===== src/rtl/ram_arbiter_if.sv =====
// Requester and RAM-side signals of the two-port RAM arbiter.
// The slave modport is the arbiter's view; master is the requesters/RAM view.
interface ram_arbiter_if;
  logic        p0_req_in;
  logic [12:0] p0_address_in;
  logic        p0_ready_out;
  logic [63:0] p0_data_out;

  logic        p1_req_in;
  logic        p1_write_in;
  logic [12:0] p1_address_in;
  logic [1:0]  p1_size_in;
  logic [63:0] p1_value_in;
  logic        p1_ready_out;
  logic [63:0] p1_data_out;
  logic        p1_error_out;

  logic [9:0]  ram_address_out;
  logic [63:0] ram_value_out;
  logic [7:0]  ram_mask_out;
  logic        ram_write_signal_out;
  logic        ram_read_signal_out;
  logic [63:0] ram_data_read_value_in;

  modport slave (
    input  p0_req_in, p0_address_in,
    output p0_ready_out, p0_data_out,
    input  p1_req_in, p1_write_in, p1_address_in, p1_size_in, p1_value_in,
    output p1_ready_out, p1_data_out, p1_error_out,
    output ram_address_out, ram_value_out, ram_mask_out,
    output ram_write_signal_out, ram_read_signal_out,
    input  ram_data_read_value_in
  );

  modport master (
    output p0_req_in, p0_address_in,
    input  p0_ready_out, p0_data_out,
    output p1_req_in, p1_write_in, p1_address_in, p1_size_in, p1_value_in,
    input  p1_ready_out, p1_data_out, p1_error_out,
    input  ram_address_out, ram_value_out, ram_mask_out,
    input  ram_write_signal_out, ram_read_signal_out,
    output ram_data_read_value_in
  );
endinterface


===== src/rtl/ram_arbiter.sv =====
// Round-robin arbiter and access sequencer sharing one 64-bit x 1024-word RAM port
// between instruction fetch (port 0) and load/store (port 1).
module ram_arbiter (
  input logic           clk_in,
  input logic           reset_in,
  ram_arbiter_if.slave  bus
);

  typedef enum logic [1:0] {StIdle, StAccess, StResp} state_e;

  state_e      state_q, state_d;
  logic        last_grant_q, last_grant_d;
  logic        port_q, port_d;
  logic [2:0]  off_q, off_d;
  logic [1:0]  size_q, size_d;
  logic        wr_q, wr_d;
  logic        mis_q, mis_d;
  logic [9:0]  ram_addr_q, ram_addr_d;
  logic [63:0] ram_val_q, ram_val_d;
  logic        p0_ready_q, p0_ready_d;
  logic        p1_ready_q, p1_ready_d;
  logic        p1_err_q, p1_err_d;
  logic [63:0] p0_data_q, p0_data_d;
  logic [63:0] p1_data_q, p1_data_d;

  logic        gnt1;
  logic [9:0]  sel_word;
  logic [2:0]  sel_off;
  logic [1:0]  sel_size;
  logic        sel_wr;
  logic [63:0] sel_val;
  logic        sel_mis;
  logic [7:0]  byte_base;
  logic [63:0] bit_mask;
  logic [63:0] rd_shift;
  logic        in_access;
  logic        unused_p0_off;

  assign unused_p0_off = ^bus.p0_address_in[2:0];

  // Tie goes to the port not granted last; last_grant_q holds the last granted port id.
  assign gnt1     = bus.p1_req_in && (!bus.p0_req_in || !last_grant_q);
  assign sel_word = gnt1 ? bus.p1_address_in[12:3] : bus.p0_address_in[12:3];
  assign sel_off  = gnt1 ? bus.p1_address_in[2:0] : 3'd0;
  assign sel_size = gnt1 ? bus.p1_size_in : 2'd3;
  assign sel_wr   = gnt1 && bus.p1_write_in;
  assign sel_val  = gnt1 ? bus.p1_value_in : 64'd0;

  always_comb begin
    sel_mis = 1'b0;
    case (sel_size)
      2'd1:    sel_mis = sel_off[0];
      2'd2:    sel_mis = |sel_off[1:0];
      2'd3:    sel_mis = |sel_off;
      default: sel_mis = 1'b0;
    endcase
  end

  always_comb begin
    byte_base = 8'h01;
    bit_mask  = 64'h0000_0000_0000_00ff;
    unique case (size_q)
      2'd0: begin byte_base = 8'h01; bit_mask = 64'h0000_0000_0000_00ff; end
      2'd1: begin byte_base = 8'h03; bit_mask = 64'h0000_0000_0000_ffff; end
      2'd2: begin byte_base = 8'h0f; bit_mask = 64'h0000_0000_ffff_ffff; end
      2'd3: begin byte_base = 8'hff; bit_mask = 64'hffff_ffff_ffff_ffff; end
    endcase
  end

  assign rd_shift = bus.ram_data_read_value_in >> {off_q, 3'b000};

  always_comb begin
    state_d      = state_q;
    last_grant_d = last_grant_q;
    port_d       = port_q;
    off_d        = off_q;
    size_d       = size_q;
    wr_d         = wr_q;
    mis_d        = mis_q;
    ram_addr_d   = ram_addr_q;
    ram_val_d    = ram_val_q;
    p0_ready_d   = 1'b0;
    p1_ready_d   = 1'b0;
    p1_err_d     = 1'b0;
    p0_data_d    = 64'd0;
    p1_data_d    = 64'd0;
    unique case (state_q)
      StIdle: begin
        if (bus.p0_req_in || bus.p1_req_in) begin
          last_grant_d = gnt1;
          port_d       = gnt1;
          off_d        = sel_off;
          size_d       = sel_size;
          wr_d         = sel_wr;
          mis_d        = sel_mis;
          ram_addr_d   = sel_word;
          ram_val_d    = sel_val << {sel_off, 3'b000};
          state_d      = StAccess;
        end
      end
      StAccess: begin
        // RAM read data is valid by the end of the access cycle; register the response here.
        if (!port_q) begin
          p0_ready_d = 1'b1;
          p0_data_d  = bus.ram_data_read_value_in;
        end else begin
          p1_ready_d = 1'b1;
          p1_err_d   = mis_q;
          p1_data_d  = (mis_q || wr_q) ? 64'd0 : (rd_shift & bit_mask);
        end
        state_d = StResp;
      end
      StResp:  state_d = StIdle;
      default: state_d = StIdle;
    endcase
  end

  always_ff @(posedge clk_in) begin
    if (reset_in) begin
      state_q      <= StIdle;
      last_grant_q <= 1'b1;
      port_q       <= 1'b0;
      off_q        <= 3'd0;
      size_q       <= 2'd0;
      wr_q         <= 1'b0;
      mis_q        <= 1'b0;
      ram_addr_q   <= 10'd0;
      ram_val_q    <= 64'd0;
      p0_ready_q   <= 1'b0;
      p1_ready_q   <= 1'b0;
      p1_err_q     <= 1'b0;
      p0_data_q    <= 64'd0;
      p1_data_q    <= 64'd0;
    end else begin
      state_q      <= state_d;
      last_grant_q <= last_grant_d;
      port_q       <= port_d;
      off_q        <= off_d;
      size_q       <= size_d;
      wr_q         <= wr_d;
      mis_q        <= mis_d;
      ram_addr_q   <= ram_addr_d;
      ram_val_q    <= ram_val_d;
      p0_ready_q   <= p0_ready_d;
      p1_ready_q   <= p1_ready_d;
      p1_err_q     <= p1_err_d;
      p0_data_q    <= p0_data_d;
      p1_data_q    <= p1_data_d;
    end
  end

  // Reset gates the strobes immediately so an access in flight cannot write.
  assign in_access                = (state_q == StAccess) && !reset_in;
  assign bus.ram_read_signal_out  = in_access && !mis_q && !wr_q;
  assign bus.ram_write_signal_out = in_access && !mis_q && wr_q;
  assign bus.ram_mask_out         = in_access ? (byte_base << off_q) : 8'd0;
  assign bus.ram_address_out      = ram_addr_q;
  assign bus.ram_value_out        = ram_val_q;
  assign bus.p0_ready_out         = p0_ready_q;
  assign bus.p0_data_out          = p0_data_q;
  assign bus.p1_ready_out         = p1_ready_q;
  assign bus.p1_data_out          = p1_data_q;
  assign bus.p1_error_out         = p1_err_q;

endmodule

===== src/flat_wrapper.sv =====
// flat-port wrapper written by rule: the top's interface ports become plain ports
module ram_arbiter_flat 
  (clk_in, reset_in, bus_p0_req_in, bus_p0_address_in, bus_p0_ready_out, bus_p0_data_out, bus_p1_req_in, bus_p1_write_in, bus_p1_address_in, bus_p1_size_in, bus_p1_value_in, bus_p1_ready_out, bus_p1_data_out, bus_p1_error_out, bus_ram_address_out, bus_ram_value_out, bus_ram_mask_out, bus_ram_write_signal_out, bus_ram_read_signal_out, bus_ram_data_read_value_in);
  ram_arbiter_if bus_i ();
  input logic clk_in;
  input logic reset_in;
  input wire logic [$bits(bus_i.p0_req_in)-1:0] bus_p0_req_in;
  input wire logic [$bits(bus_i.p0_address_in)-1:0] bus_p0_address_in;
  output wire logic [$bits(bus_i.p0_ready_out)-1:0] bus_p0_ready_out;
  output wire logic [$bits(bus_i.p0_data_out)-1:0] bus_p0_data_out;
  input wire logic [$bits(bus_i.p1_req_in)-1:0] bus_p1_req_in;
  input wire logic [$bits(bus_i.p1_write_in)-1:0] bus_p1_write_in;
  input wire logic [$bits(bus_i.p1_address_in)-1:0] bus_p1_address_in;
  input wire logic [$bits(bus_i.p1_size_in)-1:0] bus_p1_size_in;
  input wire logic [$bits(bus_i.p1_value_in)-1:0] bus_p1_value_in;
  output wire logic [$bits(bus_i.p1_ready_out)-1:0] bus_p1_ready_out;
  output wire logic [$bits(bus_i.p1_data_out)-1:0] bus_p1_data_out;
  output wire logic [$bits(bus_i.p1_error_out)-1:0] bus_p1_error_out;
  output wire logic [$bits(bus_i.ram_address_out)-1:0] bus_ram_address_out;
  output wire logic [$bits(bus_i.ram_value_out)-1:0] bus_ram_value_out;
  output wire logic [$bits(bus_i.ram_mask_out)-1:0] bus_ram_mask_out;
  output wire logic [$bits(bus_i.ram_write_signal_out)-1:0] bus_ram_write_signal_out;
  output wire logic [$bits(bus_i.ram_read_signal_out)-1:0] bus_ram_read_signal_out;
  input wire logic [$bits(bus_i.ram_data_read_value_in)-1:0] bus_ram_data_read_value_in;
  assign bus_i.p0_req_in = bus_p0_req_in;
  assign bus_i.p0_address_in = bus_p0_address_in;
  assign bus_p0_ready_out = bus_i.p0_ready_out;
  assign bus_p0_data_out = bus_i.p0_data_out;
  assign bus_i.p1_req_in = bus_p1_req_in;
  assign bus_i.p1_write_in = bus_p1_write_in;
  assign bus_i.p1_address_in = bus_p1_address_in;
  assign bus_i.p1_size_in = bus_p1_size_in;
  assign bus_i.p1_value_in = bus_p1_value_in;
  assign bus_p1_ready_out = bus_i.p1_ready_out;
  assign bus_p1_data_out = bus_i.p1_data_out;
  assign bus_p1_error_out = bus_i.p1_error_out;
  assign bus_ram_address_out = bus_i.ram_address_out;
  assign bus_ram_value_out = bus_i.ram_value_out;
  assign bus_ram_mask_out = bus_i.ram_mask_out;
  assign bus_ram_write_signal_out = bus_i.ram_write_signal_out;
  assign bus_ram_read_signal_out = bus_i.ram_read_signal_out;
  assign bus_i.ram_data_read_value_in = bus_ram_data_read_value_in;
  ram_arbiter u_core (.clk_in(clk_in), .reset_in(reset_in), .bus(bus_i));
endmodule

===== config.mk =====
export PLATFORM = ihp-sg13g2
export DESIGN_NAME = ram_arbiter_flat
export DESIGN_NICKNAME = d
export VERILOG_FILES = /design/src/rtl/ram_arbiter_if.sv /design/src/rtl/ram_arbiter.sv /design/src/flat_wrapper.sv
export SDC_FILE = /design/constraint.sdc
export NUM_CORES = 1
export LEC_CHECK = 0
export BUFFER_PORTS_ARGS = -buffer_cell sg13g2_buf_2
export CAP_MARGIN = 30
export CORE_MARGIN = 20
export CORE_UTILIZATION = 48
export DETAILED_ROUTE_END_ITERATION = 10
export GPL_TIMING_DRIVEN = 1
export MAX_ROUTING_LAYER = Metal4
export PLACE_DENSITY = 0.85
export SETUP_SLACK_MARGIN = 0.3
export SLEW_MARGIN = 20
export SYNTH_ARGS = -nofsm -noshare
export SYNTH_HDL_FRONTEND = slang
export SYNTH_SLANG_ARGS = --single-unit

===== constraint.sdc =====
create_clock -name clk_in -period 1 [get_ports clk_in]
set_input_delay 0.2 -clock clk_in [delete_from_list [all_inputs] [get_ports clk_in]]
set_output_delay 0.2 -clock clk_in [all_outputs]
set_load 0.02 [all_outputs]

# ---- Yosys cells after proc, flatten, opt, wreduce, memory -nomap -nowiden
# Cells that the tools add are included.
dict set report classes {
  n_eq_ne 8
  n_shift 3
  muxes 12
  bitwise_logic 3
  reduce_logical 23
}
# op count
set ops {}
lappend ops {{64-bit one-hot mux with 4 select lines} 1}
lappend ops {{64-bit bitwise AND} 1}
lappend ops {{64-bit two-way mux} 1}
lappend ops {{64-bit by 6-bit left shift with 64-bit output} 1}
lappend ops {{64-bit by 6-bit >> shifter with 64-bit output} 1}
lappend ops {{8-bit one-hot mux with 4 select lines} 1}
lappend ops {{10-bit two-way mux} 1}
lappend ops {{3-bit OR reduction} 3}
lappend ops {{2-bit == test (second input constant)} 4}
lappend ops {{8-bit two-way mux} 1}
lappend ops {{8-bit by 3-bit left shift with 8-bit output} 1}
lappend ops {{2-bit by 1-bit == test with 1-bit output (second input constant)} 3}
lappend ops {{1-bit logical AND} 6}
lappend ops {{1-bit logical NOT} 5}
lappend ops {{2-bit logical NOT} 2}
lappend ops {{2-bit two-way mux} 2}
lappend ops {{2-bit one-hot mux with 2 select lines} 1}
lappend ops {{2-bit OR reduction} 2}
lappend ops {{4-bit OR reduction} 1}
lappend ops {{1-bit logical OR} 3}
lappend ops {{3-bit two-way mux} 1}
lappend ops {{1-bit one-hot mux with 3 select lines} 1}
lappend ops {{1-bit two-way mux} 2}
lappend ops {{2-bit by 1-bit inequality test with 1-bit output (second input constant)} 1}
lappend ops {{other kinds (2)} 3}
dict set report totals {
  regBits 216
  input_bits 161
  out_inout_bits 215
  elab_cells 63
}

# ---- Logic depth before layout (Yosys ltp)
dict set report logic_depth {
  ltp_word 6
  mapped_depth 8
  depth_no_buf 5
}

# ---- Least setup slack after synthesis
# OpenSTA, ideal clock, no wires.
dict set report synth_timing {
  kind {register to output}
  from {reg u_core.off_q[1]}
  to {out bus_ram_mask_out[5]}
  arrival_time_ns 0.916
  required_ns 0.800
  path_slack_ns -0.116
  stages_incl_launch_ff 6
  path_buffers 3
  path_cell_list {dfrbpq_1 buf_4 buf_4 buf_1 and2_1 nor4_1}
}
dict set report synth_between {
  elab_chain_len 2
}
# element line
set synth_rtl {}
lappend synth_rtl {{start: declaration} ram_arbiter.sv:14} ;# logic [2:0] off_q, off_d;
lappend synth_rtl {{start signal: assignment} ram_arbiter.sv:123} ;# off_q <= 3'd0;
lappend synth_rtl {{start signal: assignment} ram_arbiter.sv:138} ;# off_q <= off_d;
lappend synth_rtl {{8-bit by 3-bit left shift with 8-bit output} ram_arbiter.sv:156} ;# assign bus.ram_mask_out = in_access ? (byte_base << off_q) : 8'd0;
lappend synth_rtl {{8-bit two-way mux} ram_arbiter.sv:156}
lappend synth_rtl {{end: declaration} flat_wrapper.sv:21} ;# output wire logic [$bits(bus_i.ram_mask_out)-1:0] bus_ram_mask_out;
# Every way passes these cells.

# ---- Final worst setup path
dict set report layout_timing {
  from {reg u_core.state_q[1]}
  to {reg u_core.p0_data_q[41] (netlist: u_core.bus.p0_data_out[41])}
}
dict set report layout_between {
  elab_chain_len 3
}
# element line
set layout_rtl {}
lappend layout_rtl {{start: declaration} ram_arbiter.sv:11} ;# state_e state_q, state_d;
lappend layout_rtl {{start signal: assignment} ram_arbiter.sv:120} ;# state_q <= StIdle;
lappend layout_rtl {{start signal: assignment} ram_arbiter.sv:135} ;# state_q <= state_d;
lappend layout_rtl {{2-bit by 1-bit == test with 1-bit output} ram_arbiter.sv:87} ;# unique case (state_q)
lappend layout_rtl {{1-bit inverter (no source line)} n/a}
lappend layout_rtl {{3-bit OR reduction (no source line)} n/a}
lappend layout_rtl {{end signal: assignment} ram_arbiter.sv:147} ;# p0_data_q <= p0_data_d;
lappend layout_rtl {{end: declaration} ram_arbiter.sv:23} ;# logic [63:0] p0_data_q, p0_data_d;
# Every way passes these cells.
# A chain may end at the register's enable or synchronous reset.

==> run metrics <==
Critical Path Fanout Max 8; sequential share of power roughly 52%; synth unique cells 34; Int Power 18.63 mW; failing checks negative setup slack; RSZ-0062 raised after global routing yes; Hold Startpoint bus_ram_data_read_value_in[8]; clock skew 9.705 ps; wire per inst between 40 and 50 um; Initial Util 49.41%; Hold Crit Class in2reg; Sink Count 216; Final Non-Filler Cells slightly below 2000; die area 60310 sq um; initial antenna violation count 0; area grow syn2layout 66.03%; Hold Path Depth 2; Tcrit/Tclk final 139.0%; Die W between 200 and 250 um; largest net degree at the start of global routing 9; Final Max Slew Viols 0; Antenna Nets Post-Route 0; post-route setup TNS -46200 ps; Inst Count DP ~1800; PwrDens about 700 nW/um^2; Mapped Cells 1064; Max-slew headroom 89.72%; Residual DRC 0; share of post-route cells with drive strength above 1 roughly 44%; vias in the first global route about 11000; minimum clock period around 1400 ps; Main synth FF type dfrbpq_1; Final Instance Area between 30000 and 40000 sq um; pins over their fanout limit 0; global-route usage over all layers approximately 20%; clk slew on worst S/H paths 30 ps; Iteration-0 DRC Markers approximately 1700; fin nets 2101; ANT cells 0; sw power 5.065 mW; Clk Latency, worst-skew pair around 310 ps; clock share of power roughly 31%; Worst Setup Slack, final -389.6 ps; Placer Congestion 0.7975; Std-Cell Rows 53; Max Cap Viol 0; Logic pwr share between 10% and 20%; Worst Tran Pin Value roughly 260 ps; Worst Setup Start Kind register; Well Taps 0; Pwr Total 23.70 mW; Worst setup EP type register; crit path kind reg2reg; area of the mapped netlist slightly above 20000 sq um; Post-DP HPWL around 50000 um; # port buffers roughly 370; Place WS -301.5 ps; hold_buf cts 0; Vias roughly 13000; Worst EP arrival about 1600 ps; top cells by area, synth dfrbpq_1 (52%), mux2_1 (14%), and2_1 (4.6%); Clock Tree Buf Depth 3; CTS Buf Count 32; Setup Viol. Count Final about 220; Max VDD drop approximately 12 mV; Reg2Reg Setup Slack -390 ps; Hold Fails Final Rpt 0; vias per std cell about 6.9; # H-tree levels 2; core area 41060 sq um; FF-to-FF End u_core.bus.p0_data_out[41]$_SDFF_PP0_; reg2reg start u_core.state_q[1]$_SDFFE_PP0P_; grt ovf 0; routed wire length between 80000 and 90000 um; cell accounting for the most synthesized area dfrbpq_1; Post-synth top cells dfrbpq_1 (216), mux2_1 (160), and2_1 (103), nor2_1 (95), nand2_1 (54); sequential-to-total area share from yosys stat a little over half; top cell type's share of synthesized area between 50% and 60%; DRT Pass-1 Iters 5; clk root buf buf_8; Die H about 250 um; FF-to-FF path depth 12; leakage power about 920 nW; FF+latch count, synth about 220; worst endpoint required time 1180 ps; placed inst area between 20000 and 30000 sq um; Avg Cell Area, Syn 19.07 sq um; first-pass GRT wire length about 97000 um; most frequent cell after synthesis dfrbpq_1; CTS tree built; Top Ports approximately 380; Warnings, synthesis 1; outcome complete, but fails checks; filler instances approximately 1200; Sw Share between 20% and 30%; Peak Freq about 720 MHz; Endpoint, Worst Hold u_core.bus.p0_data_out[8]$_SDFF_PP0_
power by group through the flow:
stage / Clock (mW) / Combinational [mW] / Sequential, mW
floorplan: 0 / 1.68 / 12.4
global placement: 0 / 2.81 / 12.3
detailed placement: 0 / 2.89 / 12.3
CTS: 6.97 / 3.15 / 12.2
global route: 7.48 / 4.21 / 12.4
finish: 7.30 / 4.06 / 12.3
sequential cells by signal (all words and copies together) (netlist names), 2 cells and up:
| name | count |
|---|---|
| u_core.size_q | 2 |
| u_core.bus.p1_data_out | 64 |
| u_core.bus.p0_data_out | 64 |
| u_core.state_q | 2 |
| u_core.bus.ram_value_out | 64 |
| u_core.bus.ram_address_out | 10 |
| u_core.off_q | 3 |
worst max-delay path by stage:
stage                                              start                                   endpoint  depth (start not counted)
after floorplan                     bus_p1_address_in[0]  u_core.bus.ram_value_out[32]$_SDFFE_PP0P_                          6
after global placement              bus_p1_address_in[1]  u_core.bus.ram_value_out[44]$_SDFFE_PP0P_                          7
after detailed placement    u_core.off_q[1]$_SDFFE_PP0P_       u_core.bus.p1_data_out[2]$_SDFF_PP0_                          7
after CTS                   u_core.off_q[1]$_SDFFE_PP0P_                        bus_ram_mask_out[4]                          5
after global routing      u_core.state_q[1]$_SDFFE_PP0P_      u_core.bus.p0_data_out[57]$_SDFF_PP0_                         12
final                     u_core.state_q[1]$_SDFFE_PP0P_      u_core.bus.p0_data_out[41]$_SDFF_PP0_                         12
kinds of logic (layout without fill, tap and decap cells):
group	after synthesis	count (layout)	share of synthesized area, %
compound gates	130	130	6.984
mux	176	176	17.32
flops	216	216	52.16
simple gates	424	424	18.53
buf+inv	117	777	4.973
other cells	1	216	0.03578
per-stage QoR:
step / utilization [%] / hold slack (ps)
5_1_grt: 82.04 / 39.07
6_report: 82.04 / 64.15
2_1_floorplan: - / 284.4
3_5_place_dp: 67.14 / 275.5
4_1_cts: 73.32 / 37.20
3_3_place_gp: 67.11 / 272.6
per-layer routing:
| metal | routed length (um) | track usage (%) | vias up |
|---|---|---|---|
| Metal2 | 42320 | 38.88 | 6538 |
| Metal3 | 30480 | 19.45 | 1473 |
| Metal4 | 13700 | 1.575 | 0 |
| Metal1 | - | - | 5416 |
| Metal5 | 0 | - | - |
critical path: stages (launching register included):
cell      delay [ps]
dfrbpq_2         190
nor2_2           100
nand2_2          100
buf_1             90
buf_2             70
buf_1             70
buf_1             70
buf_2             80
nor2_2            60
buf_8            120
buf_2            110
buf_16            80
and2_1           100
layout make-up:
| type | count | area [sq um] | area share, % |
|---|---|---|---|
| flip-flops and latches | 216 | 10860 | 32.23 |
| repair buffers | 717 | 10530 | 31.27 |
| multi-input cells | 730 | 9175 | 27.24 |
| tie cells | 216 | 1568 | 4.654 |
| clock buffers | 33 | 1388 | 4.120 |
| inverters | 27 | 166.9 | 0.4955 |
cell usage in the layout (no fill, tap or decap), types with 3 or more instances in the layout:
cell type / Yosys / routed
and2_1: 103 / 96
buf_2: 29 / 264
inv_4: 1 / 3
nand2_2: 0 / 12
a22oi_1: 53 / 53
tiehi: 1 / 216
nand3_1: 37 / 37
inv_1: 24 / 22
nor2_2: 4 / 34
nand2b_1: 28 / 27
buf_4: 6 / 12
nor3_1: 34 / 11
dfrbpq_1: 216 / 65
nor4_2: 4 / 6
buf_8: 4 / 243
buf_1: 50 / 180
a221oi_1: 19 / 19
a21o_1: 8 / 8
mux2_2: 0 / 10
and3_1: 10 / 10
o21ai_1: 24 / 24
nand2_1: 54 / 42
and2_2: 0 / 7
a21oi_1: 24 / 8
dfrbpq_2: 0 / 151
a21oi_2: 2 / 18
nor3_2: 10 / 33
mux4_1: 16 / 16
mux2_1: 160 / 150
buf_16: 1 / 51
nor2_1: 95 / 65
nor2b_1: 24 / 19
or2_1: 15 / 14
nor2b_2: 0 / 5
what timing repair did:
action	in CTS	in global routing
pin swaps	69	55
gates resized for setup	119	413
hold endpoints to repair	0	0
setup buffers	38	57
endpoints found under the setup margin	431	430
(Power assumes the default switching activity.)
